`config.mk`:
```
export PLATFORM = ihp-sg13g2
export DESIGN_NAME = transient_burst_ctrl
export DESIGN_NICKNAME = d
export VERILOG_FILES = /design/src/rtl/transient_pkg.sv /design/src/rtl/tn_cycle_counter.sv /design/src/rtl/transient_burst_ctrl.sv
export SDC_FILE = /design/constraint.sdc
export NUM_CORES = 1
export LEC_CHECK = 0
export ABC_CLOCK_PERIOD_IN_PS = 1750
export BUFFER_PORTS_ARGS = -buffer_cell sg13g2_buf_2
export CAP_MARGIN = 20
export CORE_MARGIN = 17
export CORE_UTILIZATION = 50
export CTS_CLUSTER_DIAMETER = 50
export CTS_CLUSTER_SIZE = 5
export DETAILED_ROUTE_END_ITERATION = 8
export GPL_ROUTABILITY_DRIVEN = 1
export HOLD_SLACK_MARGIN = 0.03
export PLACE_DENSITY = 0.74
export SETUP_SLACK_MARGIN = 0.15
export SLEW_MARGIN = 20
export SYNTH_ARGS = -nofsm -noshare
export SYNTH_HDL_FRONTEND = slang
export SYNTH_SLANG_ARGS = --single-unit
```
`constraint.sdc`:
```
create_clock -name clk -period 1.75 [get_ports clk]
set_input_delay 0.35 -clock clk [delete_from_list [all_inputs] [get_ports clk]]
set_output_delay 0.35 -clock clk [all_outputs]
set_load 0.01 [all_outputs]
```
`src/rtl/transient_pkg.sv`:
```
// rtl/transient_pkg.sv - shared types and constants for the transient burst sequencer
//
// Contents:
//   tb_state_t     sequencer state encoding
//   CNT_W_DEFAULT  default width of configuration fields and counters
//   ZERO_COUNT     count value meaning "skip this phase"
package transient_pkg;

    typedef enum logic [2:0] {
        ST_IDLE  = 3'd0,
        ST_DELAY = 3'd1,
        ST_ON    = 3'd2,
        ST_OFF   = 3'd3,
        ST_DONE  = 3'd4
    } tb_state_t;

    localparam int CNT_W_DEFAULT = 16;
    localparam int ZERO_COUNT    = 0;

endpackage

```
`src/rtl/tn_cycle_counter.sv`:
```
// rtl/tn_cycle_counter.sv - load/decrement down-counter with a zero flag
//
// Ports:
//   clk, rst_n  clock, asynchronous active-low reset
//   load        load load_val this cycle (wins over dec)
//   load_val    value to load
//   dec         decrement by one; saturates at zero, never wraps
//   zero        count is zero
module tn_cycle_counter #(
    parameter int CNT_W = 16
) (
    input  logic             clk,
    input  logic             rst_n,
    input  logic             load,
    input  logic [CNT_W-1:0] load_val,
    input  logic             dec,
    output logic             zero
);

    logic [CNT_W-1:0] count;

    always_ff @(posedge clk or negedge rst_n) begin
        if (!rst_n) begin
            count <= '0;
        end else if (load) begin
            count <= load_val;
        end else if (dec && (count != '0)) begin
            count <= count - CNT_W'(1);
        end
    end

    assign zero = (count == '0);

endmodule

```
`src/rtl/transient_burst_ctrl.sv`:
```
// rtl/transient_burst_ctrl.sv - delay / burst / gap sequencer driving the transient network trigger
//
// Ports:
//   clk, rst_n   clock, asynchronous active-low reset
//   start        run request, honoured only in IDLE
//   abort        return to IDLE next cycle; beats start in IDLE
//   cfg_delay    cycles from start acceptance to first trigger
//   cfg_on       trigger-high cycles per burst
//   cfg_off      idle cycles between bursts
//   cfg_bursts   bursts per run
//   trigger      registered clock enable for the transient network
//   busy         high in DELAY, ON, OFF
//   done         one-cycle pulse on normal completion
//   burst_mark   one-cycle pulse on the first ON cycle of every burst
//   burst_idx    0-based index of the current or last burst
module transient_burst_ctrl
    import transient_pkg::*;
#(
    parameter int CNT_W = CNT_W_DEFAULT
) (
    input  logic             clk,
    input  logic             rst_n,
    input  logic             start,
    input  logic             abort,
    input  logic [CNT_W-1:0] cfg_delay,
    input  logic [CNT_W-1:0] cfg_on,
    input  logic [CNT_W-1:0] cfg_off,
    input  logic [CNT_W-1:0] cfg_bursts,
    output logic             trigger,
    output logic             busy,
    output logic             done,
    output logic             burst_mark,
    output logic [CNT_W-1:0] burst_idx
);

    localparam logic [CNT_W-1:0] ZERO = CNT_W'(ZERO_COUNT);
    localparam logic [CNT_W-1:0] ONE  = CNT_W'(1);

    tb_state_t        state, state_nx;

    // cfg_delay and cfg_bursts are captured directly by the counters at
    // acceptance; only the per-burst reload values need their own latches.
    logic [CNT_W-1:0] on_q, off_q;

    logic             ph_load, ph_dec, ph_zero;
    logic [CNT_W-1:0] ph_val;
    logic             bu_load, bu_dec, bu_zero;
    logic [CNT_W-1:0] bu_val;

    logic             accept;
    logic             new_burst;
    logic             idx_inc;

    logic             trigger_d, busy_d, done_d, mark_d;
    logic [CNT_W-1:0] idx_d;

    // Counters are loaded with (count - 1) on phase entry and the phase ends
    // in the cycle the counter reads zero, so a phase of C cycles needs no
    // C+1 headroom and the all-ones maximum works without wrapping.
    tn_cycle_counter #(.CNT_W(CNT_W)) u_phase_cnt (
        .clk      (clk),
        .rst_n    (rst_n),
        .load     (ph_load),
        .load_val (ph_val),
        .dec      (ph_dec),
        .zero     (ph_zero)
    );

    tn_cycle_counter #(.CNT_W(CNT_W)) u_burst_cnt (
        .clk      (clk),
        .rst_n    (rst_n),
        .load     (bu_load),
        .load_val (bu_val),
        .dec      (bu_dec),
        .zero     (bu_zero)
    );

    always_ff @(posedge clk or negedge rst_n) begin
        if (!rst_n) begin
            state <= ST_IDLE;
        end else begin
            state <= state_nx;
        end
    end

    always_comb begin
        state_nx  = state;
        ph_load   = 1'b0;
        ph_val    = ZERO;
        ph_dec    = 1'b0;
        bu_load   = 1'b0;
        bu_val    = ZERO;
        bu_dec    = 1'b0;
        accept    = 1'b0;
        new_burst = 1'b0;
        idx_inc   = 1'b0;

        if ((state != ST_IDLE) && abort) begin
            state_nx = ST_IDLE;
        end else begin
            case (state)
                ST_IDLE: begin
                    if (start && !abort) begin
                        accept = 1'b1;
                        if ((cfg_on == ZERO) || (cfg_bursts == ZERO)) begin
                            state_nx = ST_DONE;
                        end else begin
                            bu_load = 1'b1;
                            bu_val  = cfg_bursts - ONE;
                            ph_load = 1'b1;
                            if (cfg_delay != ZERO) begin
                                state_nx = ST_DELAY;
                                ph_val   = cfg_delay - ONE;
                            end else begin
                                state_nx  = ST_ON;
                                ph_val    = cfg_on - ONE;
                                new_burst = 1'b1;
                            end
                        end
                    end
                end
                ST_DELAY: begin
                    if (ph_zero) begin
                        state_nx  = ST_ON;
                        ph_load   = 1'b1;
                        ph_val    = on_q - ONE;
                        new_burst = 1'b1;
                    end else begin
                        ph_dec = 1'b1;
                    end
                end
                ST_ON: begin
                    if (!ph_zero) begin
                        ph_dec = 1'b1;
                    end else if (bu_zero) begin
                        state_nx = ST_DONE;
                    end else begin
                        bu_dec  = 1'b1;
                        ph_load = 1'b1;
                        if (off_q != ZERO) begin
                            state_nx = ST_OFF;
                            ph_val   = off_q - ONE;
                        end else begin
                            // back-to-back bursts: trigger stays high
                            state_nx  = ST_ON;
                            ph_val    = on_q - ONE;
                            new_burst = 1'b1;
                            idx_inc   = 1'b1;
                        end
                    end
                end
                ST_OFF: begin
                    if (ph_zero) begin
                        state_nx  = ST_ON;
                        ph_load   = 1'b1;
                        ph_val    = on_q - ONE;
                        new_burst = 1'b1;
                        idx_inc   = 1'b1;
                    end else begin
                        ph_dec = 1'b1;
                    end
                end
                ST_DONE: begin
                    state_nx = ST_IDLE;
                end
                default: begin
                    state_nx = ST_IDLE;
                end
            endcase
        end
    end

    // Outputs are decoded from the next state and registered, so trigger
    // leaves a flop with no logic between it and the gated clock.
    always_comb begin
        trigger_d = (state_nx == ST_ON);
        busy_d    = (state_nx == ST_DELAY) || (state_nx == ST_ON) || (state_nx == ST_OFF);
        done_d    = (state_nx == ST_DONE);
        mark_d    = new_burst;
        idx_d     = burst_idx;
        if (accept) begin
            idx_d = ZERO;
        end else if (idx_inc) begin
            idx_d = burst_idx + ONE;
        end
    end

    always_ff @(posedge clk or negedge rst_n) begin
        if (!rst_n) begin
            trigger    <= 1'b0;
            busy       <= 1'b0;
            done       <= 1'b0;
            burst_mark <= 1'b0;
            burst_idx  <= ZERO;
            on_q       <= ZERO;
            off_q      <= ZERO;
        end else begin
            trigger    <= trigger_d;
            busy       <= busy_d;
            done       <= done_d;
            burst_mark <= mark_d;
            burst_idx  <= idx_d;
            if (accept) begin
                on_q  <= cfg_on;
                off_q <= cfg_off;
            end
        end
    end

endmodule

```
==> results.txt, run 1 <==
* Run status: complete, but fails checks
- Violated checks: fanout limit
* Number of ports placed on the die boundary: 88
- Entering global routing, the biggest net connects 17 pins.
- Hold-critical path depth: 3
* Total half-perimeter wirelength after legalization and detailed placement: 20,000 um
- After detailed routing, the number of remaining DRC violations is 0.
- The worst path needs 1.75 ns of the cycle, external delays included.
- Post-detailed-placement cell area: 12,400 um2
- Relative to the synthesized area, the layout overhead comes to 31.2%.
- Number of optimization iterations in the first detailed-route pass: 5
- Kind of start point of the critical path: register
- Initial antenna violation count: 0
* Number of vias after detailed routing: 6,308
* Total count of max-transition violations in the final report: 0
* Total CTS buffers: 17
- Worst r2r path cells: 12
- Overall global routing resource usage: 10.5%
- Synthesized area per cell: 14.9 um2
- Critical Path AT: 1.92 ns
* Power density cells: 599 nW/um2
- Wire length per cell: 26.2 um
- Synthesis produced a netlist with a net count of 786.
- Tap cells: 0
* Period utilisation layout: 99.9%
- After synthesis, the netlist uses 34 different library cells.
- The hold violation total from the final report was 0.
- Tightest slew margin relative to the limit: 87.4%
- Primary FF master, synth: sg13g2_dfrbpq_1
* Commonest cells after routing, fill and taps aside: 159 x sg13g2_buf_1, 122 x sg13g2_buf_2, 99 x sg13g2_o21ai_1, 82 x sg13g2_dfrbpq_1, 64 x sg13g2_nor2_1
- Count of final setup violators: 0
- Worst Hold End: off_q[15]
- Across the whole layout, storage elements account for 4220 um2.
* Number of buffers inserted by hold repair at cts: 0
* DRC violation total after the first TritonRoute iteration: 590
* Number of cells produced by synthesis: 718
* Total Nets Final: 1,059
* Clock tree from TritonCTS: done
- Buffers placed on the I/O ports in this run total 87.
* Clock tree root buffer cell: sg13g2_buf_8
- The worst setup path is of the reg -> reg kind.
- Peak clock frequency supported by timing: 0.572 GHz
- Post-synthesis instance area: 10,700 um2
* Maximum Capacitance Violations: 0
* Most frequent standard cell in the layout excluding fill and tap cells: sg13g2_buf_1
- Total number of yosys warnings: 1
- Final wirelength: 26,200 um
* Via-to-Cell Ratio: 6.31
- Clock tree synthesis found a total of 86 sinks.
- In this run the worst path has a maximum fanout of 8.
- Area occupied by multi-input gates: 6060 um2
* Clock input transition at the sequential cells of the worst setup and hold paths: 0.03 ns
- Setup repair after global routing could not meet its margin everywhere.
- For the final database, setup skew stands at 0.00436 ns.
* Width of the die: 180 um
* Register area share after synthesis: 39.5%
* #FFs+latches synth: 86
* Classification of the worst-slack hold path: in -> reg
- Critical register-to-register path endpoint: u_phase_cnt.count[0]
- Number of max-fanout violations in the final report: 1
* Hold path start: cfg_off[15]
- The finished cells cover 14,000 um2.
- The longest clock path from root to sink contains 2 buffers.
* Critical path required time: 1.92 ns
* Wire length on Metal2: 13,900 um
- The H-tree was split into 4 levels.
* Detail Route Antenna Nets: 0
- Leftover overflow at the end of global routing: 0
- For the pin with the worst max-slew slack, the measured transition is 0.316 ns.
- 0 antenna diodes ended up in the layout.
* Effective utilization at floorplan: 51.1%
* Die Height: 180 um
* Post-Route Setup TNS: 0 ns
* Core Region: 20,900 um2
- Final GP Congestion: 0.511
- Worst IR Drop VDD: 8.54 mV
* Sum of Metal4 wire segment lengths after detailed routing: 1620 um
* Filler cells: 1,027
- For this design the static power due to leakage is 530 nW.
* Wire length of the first global-routing pass: 40,400 um
- Fraction of final layout cells sized beyond drive strength 1: 21.2%
- Clock latency reported for the late side of the worst-skew pair: 0.29 ns
- Number of placement rows: 38
- Worst setup slack for register-to-register paths: 0.002 ns
- Detailed routing placed a total of 10,700 um of wire on Metal3.
- STA classifies the critical path endpoint as a register.
- Number of global-route vias before repair: 6,121
- The worst register-to-register path begins at u_burst_cnt.count[8].
- The die covers 32,400 um2.
[Yosys cell counts (8+ instances only)]
master,count,area (um2)
sg13g2_nand2_1,33,240
sg13g2_nor2_1,70,508
sg13g2_a221oi_1,11,160
sg13g2_nor3_1,33,299
sg13g2_nand3_1,21,191
sg13g2_nor2b_1,23,209
sg13g2_or2_1,10,90.7
sg13g2_nand4_1,8,87.1
sg13g2_xor2_1,16,232
sg13g2_or3_1,8,102
sg13g2_dfrbpq_1,86,4210
sg13g2_a21oi_1,49,445
sg13g2_nor4_1,22,240
sg13g2_mux2_1,29,526
sg13g2_nand2b_1,30,272
sg13g2_a21o_1,14,178
sg13g2_buf_2,14,127
sg13g2_and2_1,13,118
sg13g2_inv_1,20,109
sg13g2_o21ai_1,99,898
sg13g2_buf_1,26,189
sg13g2_or4_1,10,145
sg13g2_a22oi_1,10,108
sg13g2_xnor2_1,33,479
[cell families (layout without fill, tap and decap cells)]
| logic type | count (synthesis) | in the layout | share of synthesized area [%] |
|---|---|---|---|
| XOR/XNOR | 49 | 49 | 6.67 |
| AO/OA/AOI/OAI | 185 | 185 | 17.0 |
| multiplexers | 29 | 29 | 4.93 |
| buffers and inverters | 71 | 352 | 5.99 |
| AND/OR/NAND/NOR | 298 | 298 | 25.9 |
| flip-flops | 86 | 86 | 39.5 |
[what timing repair did]
action,in CTS,in global routing
gates resized for setup,17,45
endpoints found under the setup margin,40,51
cloned,0,0
pin swaps,24,34
hold endpoints to repair,0,0
setup buffers,26,26
[power breakdown]
group / internal [mW] / switching [mW] / total [mW]
Sequential: 3.67 / 0.431 / 4.10
Clock: 1.38 / 0.654 / 2.04
Combinational: 1.10 / 1.15 / 2.24
Total: 6.15 / 2.23 / 8.38
[area by class of cell]
class / count / share of cell area [%]
clock inverter: 10 / 0.389
multi-input combinational: 561 / 43.3
clock buffer: 17 / 5.36
timing repair buffer: 305 / 20.0
sequential: 86 / 30.2
inverter: 20 / 0.778
[per-stage QoR]
step                power [mW]  hold slack (ns)  std cells  worst slack, ns  util [%]
detailed placement        6.05            0.281        920          -0.0985      59.2
global placement          5.96            0.281        920          -0.0987      59.2
finish                    8.38            0.235        999          0.00164      67.0
global route              8.74            0.220        999           -0.115      67.0
floorplan                 5.39            0.261        718           0.0266         -
CTS                       8.20            0.211        973           0.0806      64.7
[worst max-delay path: stages (launching register included)]
cell	delay, ns
sg13g2_dfrbpq_1	0.18
sg13g2_or4_1	0.24
sg13g2_nor4_2	0.21
sg13g2_buf_2	0.14
sg13g2_a21oi_2	0.08
sg13g2_buf_2	0.11
sg13g2_nand3_1	0.10
sg13g2_buf_4	0.14
sg13g2_buf_2	0.08
sg13g2_nor2_2	0.04
sg13g2_nor4_2	0.13
sg13g2_buf_2	0.12
sg13g2_o21ai_1	0.06
[worst max path at each step]
stage | startpoint | slack [ns] | cells after the start | endpoint
finish | u_burst_cnt.count[8] | 0.002 | 12 | u_phase_cnt.count[0]
global route | u_burst_cnt.count[7] | -0.12 | 12 | u_phase_cnt.count[3]
CTS | u_burst_cnt.count[5] | 0.08 | 10 | u_phase_cnt.count[1]
detailed placement | cfg_bursts[7] | -0.1 | 10 | u_phase_cnt.count[1]
global placement | cfg_bursts[7] | -0.1 | 10 | u_phase_cnt.count[1]
floorplan | cfg_bursts[1] | 0.03 | 10 | u_burst_cnt.count[10]
[routing by layer]
metal | global-route usage [%] | up-vias | share of wire (%)
Metal1 | - | 3164 | -
Metal2 | 27.6 | 2879 | 53
Metal3 | 15.3 | 263 | 41
Metal4 | 0.468 | 2 | 6.2
Metal5 | 0 | - | 0.011
[registers in the layout, summed over array words and instances, names as in the netlist]
signal             flops
off_q                 16
u_burst_cnt.count     16
burst_mark             1
trigger                1
on_q                  16
state                  2
busy                   1
done                   1
u_phase_cnt.count     16
burst_idx             16
Note: power is estimated with default switching activity, not from simulation.
==> run 2: changes to the inputs <==
- ABC_AREA: not set -> 1
- CTS_CLUSTER_DIAMETER: 50 -> 120
- SYNTH_HIERARCHICAL: not set -> 1
==> results.txt, run 2 <==
* Effective utilization at floorplan: 51.2% (was 51.1%)
- Initial antenna violation count: 0 (unchanged)
- The global routing usage on Metal2 was 27.2% (was 27.6%).
* Number of H-tree levels: 4 (unchanged)
- Commonest cells after routing, fill and taps aside: 240 x sg13g2_buf_1, 119 x sg13g2_buf_2, 112 x sg13g2_inv_1, 109 x sg13g2_nand2_1, 83 x sg13g2_dfrbpq_1 (was 159 x sg13g2_buf_1, 122 x sg13g2_buf_2, 99 x sg13g2_o21ai_1, 82 x sg13g2_dfrbpq_1, 64 x sg13g2_nor2_1).
- Primary FF master, synth: sg13g2_dfrbpq_1 (unchanged)
- Die Height: 181 um (was 180 um)
- Critical register-to-register path endpoint: burst_idx[13] (was u_phase_cnt.count[0])
* Leftover overflow at the end of global routing: 0 (unchanged)
- Maximum root-to-sink buffer count: 2 (unchanged)
* Post-synthesis instance area: 10,700 um2 (about the same)
- Final Power: 9.12 mW (was 8.38 mW)
* Setup repair after global routing missed its margin: yes (unchanged)
- Fraction of final layout cells sized beyond drive strength 1: 25.6% (was 21.2%)
* Transition time at the pin with the least slew margin: 0.387 ns (was 0.316 ns)
- The number of warnings issued by yosys was 5 (was 1).
* Number of buffers inserted by port buffering: 87 (unchanged)
- The I/O pin count came to 88 (unchanged).
- Wire length per cell: 21.2 um (was 26.2 um)
- Detail Route Antenna Nets: 0 (unchanged)
* Most frequent standard cell in the layout excluding fill and tap cells: sg13g2_buf_1 (unchanged)
* Worst setup slack after layout: -0.529 ns (was 0.00164 ns)
- Hold-critical path depth: 3 (unchanged)
- Count of final setup violators: 54 (was 0)
- The capturing element type of the critical path is a register (unchanged).
- The aggregate global-route resource usage is 10.2% (was 10.5%).
- Hold path start: cfg_off[15] (unchanged)
* Metal4 GRT Util: 0.288% (was 0.468%)
* Synthesized area per cell: 13.4 um2 (was 14.9 um2)
- The clock tree from TritonCTS is done (unchanged).
- The data arrival time of the worst path was 2.44 ns (was 1.92 ns).
- Filler cells: 1,010 (was 1,027)
- The share of total power in combinational logic is 33.2% (was 26.8%).
- Total half-perimeter wirelength after legalization and detailed placement: 18,700 um (was 20,000 um)
- The end point of the worst hold path was off_q[15] (unchanged).
- The average vias per placed instance is 5.57 (was 6.31).
* Power density cells: 613 nW/um2 (was 599 nW/um2)
- Worst setup slack for register-to-register paths: -0.53 ns (was 0.002 ns)
- Leading area contributor after synthesis: sg13g2_dfrbpq_1 (unchanged)
- Worst IR Drop VDD: 22.3 mV (was 8.54 mV)
- # diodes: 0 (unchanged)
- Sequential share of power: 44.6% (was 48.9%)
* Number of vias after detailed routing: 6,601 (was 6,308)
* Internal portion of total power: 6.57 mW (was 6.15 mW)
- The relative area change from synthesis to final layout was 38.7% (was 31.2%).
- Max Clock Skew: 0.0205 ns (was 0.00436 ns)
* #FFs+latches synth: 86 (unchanged)
* Width of the die: 181 um (was 180 um)
- Number of cells produced by synthesis: 801 (was 718)
* Run status: complete, but fails checks (unchanged)
- The distinct cell type count after synthesis was 32 (was 34).
* Total count of max-transition violations in the final report: 0 (unchanged)
- The switching power share of the total was 28.0% (was 26.6%).
* Worst r2r path cells: 21 (was 12)
* Cell types occupying the most area after synthesis: sg13g2_dfrbpq_1 39%, sg13g2_nand2_1 9.2%, sg13g2_inv_1 5.7% (was sg13g2_dfrbpq_1 39%, sg13g2_o21ai_1 8.4%, sg13g2_mux2_1 4.9%)
* Sum of Metal4 wire segment lengths after detailed routing: 1450 um (was 1620 um)
- The initial detailed-routing violation count came to 428 (was 590).
- Leakage power figure: 486 nW (was 530 nW)
- Metal3 routed wirelength: 10,100 um (was 10,700 um)
- The core area came to 21,000 um2 (was 20,900 um2).
* Final count of hold timing violations: 0 (unchanged)
- The type of element launching the critical path is a register (unchanged).
- Peak clock frequency supported by timing: 0.439 GHz (was 0.572 GHz)
- The time the final worst path needs with I/O delays and setup was 2.28 ns (was 1.75 ns).
* Wire length of the first global-routing pass: 39,400 um (was 40,400 um)
* Clock input transition at the sequential cells of the worst setup and hold paths: 0.03 ns (about the same)
* Maximum number of pins on one net before global-route repair: 17 (unchanged)
- The count of clock tree sinks was 86 (unchanged).
- Maximum Capacitance Violations: 0 (unchanged)
- Number of max-fanout violations in the final report: 1 (unchanged)
- The worst max-slew margin expressed relative to the limit was 84.6% (was 87.4%).
* Final GP Congestion: 0.557 (was 0.511)
- Final wirelength: 25,100 um (was 26,200 um)
- Wire length on Metal2: 13,500 um (was 13,900 um)
- Register area share after synthesis: 39.3% (was 39.5%)
- Number of optimization iterations in the first detailed-route pass: 5 (unchanged)
- The net load switching power was 2.55 mW (was 2.23 mW).
- Total Nets Final: 1,245 (was 1,059)
- The critical path class was reg -> reg (unchanged).
- Top-area cell type share of the netlist area: 39.3% (was 39.5%)
- Violated checks: fanout limit, setup timing (was fanout limit)
- Post-Syn Nets: 869 (was 786)
- The clock power share came to 22.2% (was 24.3%).
* Metal3 global-route usage: 14.9% (was 15.3%)
- Most frequent cells after synthesis: 136 x sg13g2_nand2_1, 113 x sg13g2_inv_1, 86 x sg13g2_dfrbpq_1 (was 99 x sg13g2_o21ai_1, 86 x sg13g2_dfrbpq_1, 70 x sg13g2_nor2_1).
* Total CTS buffers: 17 (unchanged)
- The share of the core filled with cells came to 71.0% (was 67.0%).
* Critical path required time: 1.92 ns (about the same)
- Layer carrying the most global-route usage: Metal2 (unchanged)
- Clock tree root buffer cell: sg13g2_buf_8 (unchanged)
- Critical R2R Launch: u_phase_cnt/count[1] (was u_burst_cnt.count[8])
* DRC violation count after routing: 0 (unchanged)
* Period utilisation layout: 130% (was 99.9%)
* Maximum net fanout on the critical path: 5 (was 8)
- Tap cells: 0 (unchanged)
- Number of placement rows: 38 (unchanged)
* Count leader, synth: sg13g2_nand2_1 (was sg13g2_o21ai_1)
- The later-pin clock latency in the skew report came to 0.31 ns (was 0.29 ns).
- The total die area came to 32,600 um2 (was 32,400 um2).
- The number of global-route vias before repair came to 6,409 (was 6,121).
* Classification of the worst-slack hold path: in -> reg (unchanged)
==> run 2: critical path, stage by stage, from the launching register on <==
cell and delay, ns:
sg13g2_dfrbpq_2 0.18, sg13g2_nor2_2 0.06, sg13g2_nand3_1 0.12, sg13g2_nor3_2 0.11, sg13g2_nand3_1 0.14, sg13g2_nor3_2 0.10, sg13g2_nand3_1 0.13, sg13g2_nor3_2 0.09
sg13g2_nand3_1 0.09, sg13g2_buf_4 0.10, sg13g2_inv_4 0.03, sg13g2_nand3_1 0.14, sg13g2_inv_2 0.06, sg13g2_nand3_1 0.14, sg13g2_buf_1 0.12, sg13g2_nand2_2 0.03
sg13g2_nand2_2 0.10, sg13g2_buf_2 0.11, sg13g2_buf_8 0.09, sg13g2_nor2_2 0.07, sg13g2_nand2_2 0.07, sg13g2_a21oi_2 0.07
==> run 2: cells by family (layout without fill, tap and decap cells) <==
kind of cell	after synthesis	count (layout)	synth area share, %
AOI/OAI and AO/OA	147	147	13.1
xor gates and xnor gates	33	33	4.46
buffers and inverters	143	527	9.05
DFF	86	86	39.3
muxes	26	26	4.40
and+or+nand+nor	366	366	29.7
==> run 2: metrics by stage <==
step | cell area, um2 | TNS, ns | worst slack [ns] | std cells | hold slack, ns
after floorplan | 10900 | -19.44 | -0.495 | 801 | 0.268
after global placement | 13300 | -21.87 | -0.474 | 1120 | 0.291
after CTS | 14600 | -17.33 | -0.489 | 1172 | 0.217
after global routing | 14900 | -31.05 | -0.745 | 1185 | 0.188
after detailed placement | 13300 | -25.02 | -0.571 | 1120 | 0.289
final | 14900 | -21.20 | -0.529 | 1185 | 0.224
==> run 2: timing repair <==
item | 4_1_cts | 5_1_grt
setup buffers | 25 | 13
pin swaps | 33 | 30
endpoints found under the hold margin | 0 | 0
resized for setup | 53 | 40
hold buffers | 0 | 0
endpoints found under the setup margin | 54 | 61
==> run 2: worst max-delay path by stage <==
| stage | from | end | slack, ns |
|---|---|---|---|
| floorplan | u_phase_cnt/count[0] | u_phase_cnt/count[4] | -0.49 |
| detailed placement | u_phase_cnt/count[0] | u_phase_cnt/count[4] | -0.57 |
| global route | u_burst_cnt/count[0] | u_phase_cnt/count[14] | -0.74 |
| global placement | u_phase_cnt/count[0] | u_phase_cnt/count[4] | -0.47 |
| CTS | u_phase_cnt/count[1] | u_phase_cnt/count[10] | -0.49 |
| finish | u_phase_cnt/count[1] | burst_idx[13] | -0.53 |
==> run 2: cell type report <==
cell class              count  area [um2]  share of cell area (%)
clock buffers              17         749                    5.03
inverters                 118         700                    4.70
flip-flops and latches     86        4220                    28.3
multi-input cells         572        5820                    39.1
clock inverters            10        54.4                   0.366
repair buffers            382        3350                    22.5
==> run 2: layer usage <==
layer	up-vias	share of wire [%]
Metal1	3437	-
Metal2	2906	54
Metal3	258	40
Metal4	0	5.8
Metal5	-	0
==> run 2: power by group through the flow <==
stage,Combinational [mW],Clock (mW),Sequential (mW)
3_5_place_dp,2.66,0,4.08
2_1_floorplan,1.69,0,4.09
3_3_place_gp,2.63,0,4.06
4_1_cts,2.85,2.05,4.06
6_report,3.03,2.03,4.07
5_1_grt,3.32,2.13,4.13
==> run 3: changes to the inputs <==
- CTS_BUF_LIST: not set -> sg13g2_buf_16
==> results.txt, run 3 (synthesized netlist as in run 2, its figures left out) <==
- Number of buffers inserted by port buffering: 87 (unchanged)
* Tap cells: 0 (unchanged)
- Run status: complete, but fails checks (unchanged)
- The power per cell area was 600 nW/um2 (was 613 nW/um2).
- Most frequent standard cell in the layout excluding fill and tap cells: sg13g2_buf_1 (unchanged)
* Worst IR Drop VDD: 11.6 mV (was 22.3 mV)
* Number of optimization iterations in the first detailed-route pass: 5 (unchanged)
* Final GP Congestion: 0.557 (unchanged)
* Number of placement rows: 38 (unchanged)
* Violated checks: fanout limit, setup timing (unchanged)
- Wire length per cell: 24.7 um (was 21.2 um)
- Detail Route Antenna Nets: 0 (unchanged)
* Number of H-tree levels: 4 (unchanged)
* Crit path cell chain: nor2_2, nand3_1, nor3_2, nand3_1, nor3_2, nand3_1, nor3_2, nand3_1, buf_4, inv_4, nand3_1, inv_2, buf_1, buf_8, nand2_2, buf_1, a21oi_1, a221oi_1, nor2_1, inv_1, o21ai_1, nand2_1, nand2_1 (was nor2_2, nand3_1, nor3_2, nand3_1, nor3_2, nand3_1, nor3_2, nand3_1, buf_4, inv_4, nand3_1, inv_2, nand3_1, buf_1, nand2_2, nand2_2, buf_2, buf_8, nor2_2, nand2_2, a21oi_2)
- Number of ports placed on the die boundary: 88 (unchanged)
- The TritonCTS buffer count is 17 (unchanged).
- The clock tree from TritonCTS was done (unchanged).
- Clock tree root buffer cell: sg13g2_buf_16 (was sg13g2_buf_8)
- Period utilisation layout: 151% (was 130%)
- The fraction of layout instances using a drive strength above 1 was 25.9% (was 25.6%).
- The overall power after layout was 9.42 mW (was 9.12 mW).
- The data required time of the critical path came to 1.84 ns (was 1.92 ns).
- The smallest setup slack after layout was -0.884 ns (was -0.529 ns).
- Number of global-route vias before repair: 6,751 (was 6,409)
- The number of hold buffers added after CTS is 0 (unchanged).
* Initial antenna violation count: 0 (unchanged)
- The area occupied by multi-input gates is 5840 um2 (was 5820 um2).
- The final count of negative-setup-slack endpoints was 54 (unchanged).
* Number of vias after detailed routing: 7,546 (was 6,601)
* # diodes: 0 (unchanged)
* Synthesis-to-layout area growth: 46.4% (was 38.7%)
- Number of max-fanout violations in the final report: 1 (unchanged)
- The biggest cell delay along the critical path came to 0.19 ns (was 0.18 ns).
- Cell family contributing the most delay on the critical path: simple AND/OR/NAND/NOR gates (unchanged)
- The total die area came to 32,600 um2 (unchanged).
* Total half-perimeter wirelength after legalization and detailed placement: 18,700 um (unchanged)
- The path class of the lowest-slack min-delay path is reg -> reg (was in -> reg).
- Via-to-Cell Ratio: 6.00 (was 5.57)
* Transition time at the pin with the least slew margin: 0.398 ns (was 0.387 ns)
- Setup repair after global routing missed its margin: yes (unchanged).
- The wire length the detailed router placed on Metal2 is 15,300 um (was 13,500 um).
- The maximum number of pins on one net before global-route repair came to 17 (unchanged).
- The max-cap violation count is 0 (unchanged).
- The core area is 21,000 um2 (unchanged).
- Leftover overflow at the end of global routing: 0 (unchanged)
- Commonest cells after routing, fill and taps aside: 299 x sg13g2_buf_1, 120 x sg13g2_buf_2, 107 x sg13g2_inv_1, 105 x sg13g2_nand2_1, 84 x sg13g2_dfrbpq_1 (was 240 x sg13g2_buf_1, 119 x sg13g2_buf_2, 112 x sg13g2_inv_1, 109 x sg13g2_nand2_1, 83 x sg13g2_dfrbpq_1).
- DRC violation total after the first TritonRoute iteration: 649 (was 428)
- Leakage power figure: 468 nW (was 486 nW)
- The count of filler cells inserted in the layout was 867 (was 1,010).
- The final layout net count was 1,317 (was 1,245).
- Share of the core filled with cells in the final layout: 75.0% (was 71.0%)
- Clock input transition at the sequential cells of the worst setup and hold paths: 0.03 ns (about the same)
* Kind of start point of the critical path: register (unchanged)
- The length of routed Metal4 wiring came to 4020 um (was 1450 um).
- The sequential cell area is 4220 um2 (about the same).
* Critical Path AT: 2.73 ns (was 2.44 ns)
* Crit end category: register (unchanged)
- Number of clock sinks: 86 (unchanged)
- The detailed-route DRC error count is 0 (unchanged).
* Tightest slew margin relative to the limit: 84.1% (was 84.6%)
- Category of the critical setup timing path: reg -> reg (unchanged)
* Maximum net fanout on the critical path: 8 (was 5)
* Metal3 routed wirelength: 11,700 um (was 10,100 um)
- The top achievable clock speed came to 0.380 GHz (was 0.439 GHz).
- The effective utilization at floorplan came to 51.2% (unchanged).
- Maximum root-to-sink buffer count: 2 (unchanged)
- The library cell appearing most often on the critical path was sg13g2_nand3_1 (unchanged).
- The height of the chip came to 181 um (unchanged).
* Final count of hold timing violations: 0 (unchanged)
- The first-pass GRT wire length was 42,700 um (was 39,400 um).
- The standard cell with the maximum stage delay on the critical path was sg13g2_dfrbpq_2 (unchanged).
* Final critical-path required period: 2.63 ns (was 2.28 ns)
- Width of the die: 181 um (unchanged)
* Max Clock Skew: 0.0102 ns (was 0.0205 ns)
* Overall global routing resource usage: 11.1% (was 10.2%)
- WP buf/inv: 7 (was 6)
- The overall routed net length is 31,000 um (was 25,100 um).
- The later-pin clock latency in the skew report was 0.22 ns (was 0.31 ns).
* Total count of max-transition violations in the final report: 0 (unchanged)
## run 3: cell types whose count changed in the layout (fill, tap and decap cells not counted), moves of 3 or more
cell            delta
sg13g2_nand2_1     -4
sg13g2_buf_8       +8
sg13g2_inv_1       -5
sg13g2_a21oi_1     -3
sg13g2_inv_2       +3
sg13g2_a21oi_2     +3
sg13g2_nand2_2     +4
sg13g2_buf_1      +59
sg13g2_buf_16      +3
## run 3: final timing paths
kind	from	endpoint	slack, ns	cells after the start
max in group asynchronous	rst_n	u_burst_cnt/count[3]	0.85	3
min in group asynchronous	rst_n	burst_idx[3]	0.36	1
setup reg to reg	u_phase_cnt/count[1]	u_phase_cnt/count[7]	-0.88	23
hold reg to reg	u_burst_cnt/count[11]	u_burst_cnt/count[11]	0.29	2
hold / removal	u_burst_cnt/count[11]	u_burst_cnt/count[11]	0.29	2
setup / recovery	u_phase_cnt/count[1]	u_phase_cnt/count[7]	-0.88	23
## run 3: layer usage
metal | global-route usage, % | share of wire, % | vias to the layer above
Metal5 | 0 | 0.023 | -
Metal4 | 0.851 | 13 | 8
Metal3 | 15.3 | 38 | 516
Metal2 | 29.9 | 49 | 3436
Metal1 | - | - | 3586
## run 3: worst min-delay path, delay by kind of cell (launching register included)
kind | cells | cell delay, ns
flip-flops | 1 | 0.17
AND/OR/NAND/NOR | 2 | 0.08
## run 3: layout make-up
cell class                      count  area share, %
Multi-Input combinational cell    572           37.2
Sequential cell                    86           26.8
Timing Repair Buffer              454           26.1
Clock buffer                       17           4.91
Inverter                          118           4.61
Clock inverter                     10          0.346
## run 3: repair_timing
item                                    in CTS  in global routing
pin swaps                                   45                 50
endpoints found under the setup margin      54                 59
gates cloned                                 0                  0
setup buffers                               69                 41
resized for setup                           61                 76
## run 3: per-stage QoR
step	instances	setup TNS (ns)	cell area (um2)	setup WS, ns	hold slack [ns]
final	1257	-39.18	15700	-0.884	0.295
after global routing	1257	-48.53	15700	-1.06	0.284
after CTS	1216	-18.16	15000	-0.474	0.286
after detailed placement	1120	-25.02	13300	-0.571	0.289
after global placement	1120	-21.87	13300	-0.474	0.291
after floorplan	801	-19.44	10900	-0.495	0.268
## run 3: where the power goes
part / switching [mW] / internal [mW] / total [mW]
sequential: 0.343 / 3.76 / 4.10
combinational: 1.77 / 1.48 / 3.25
clock: 0.656 / 1.42 / 2.07
total: 2.77 / 6.65 / 9.42
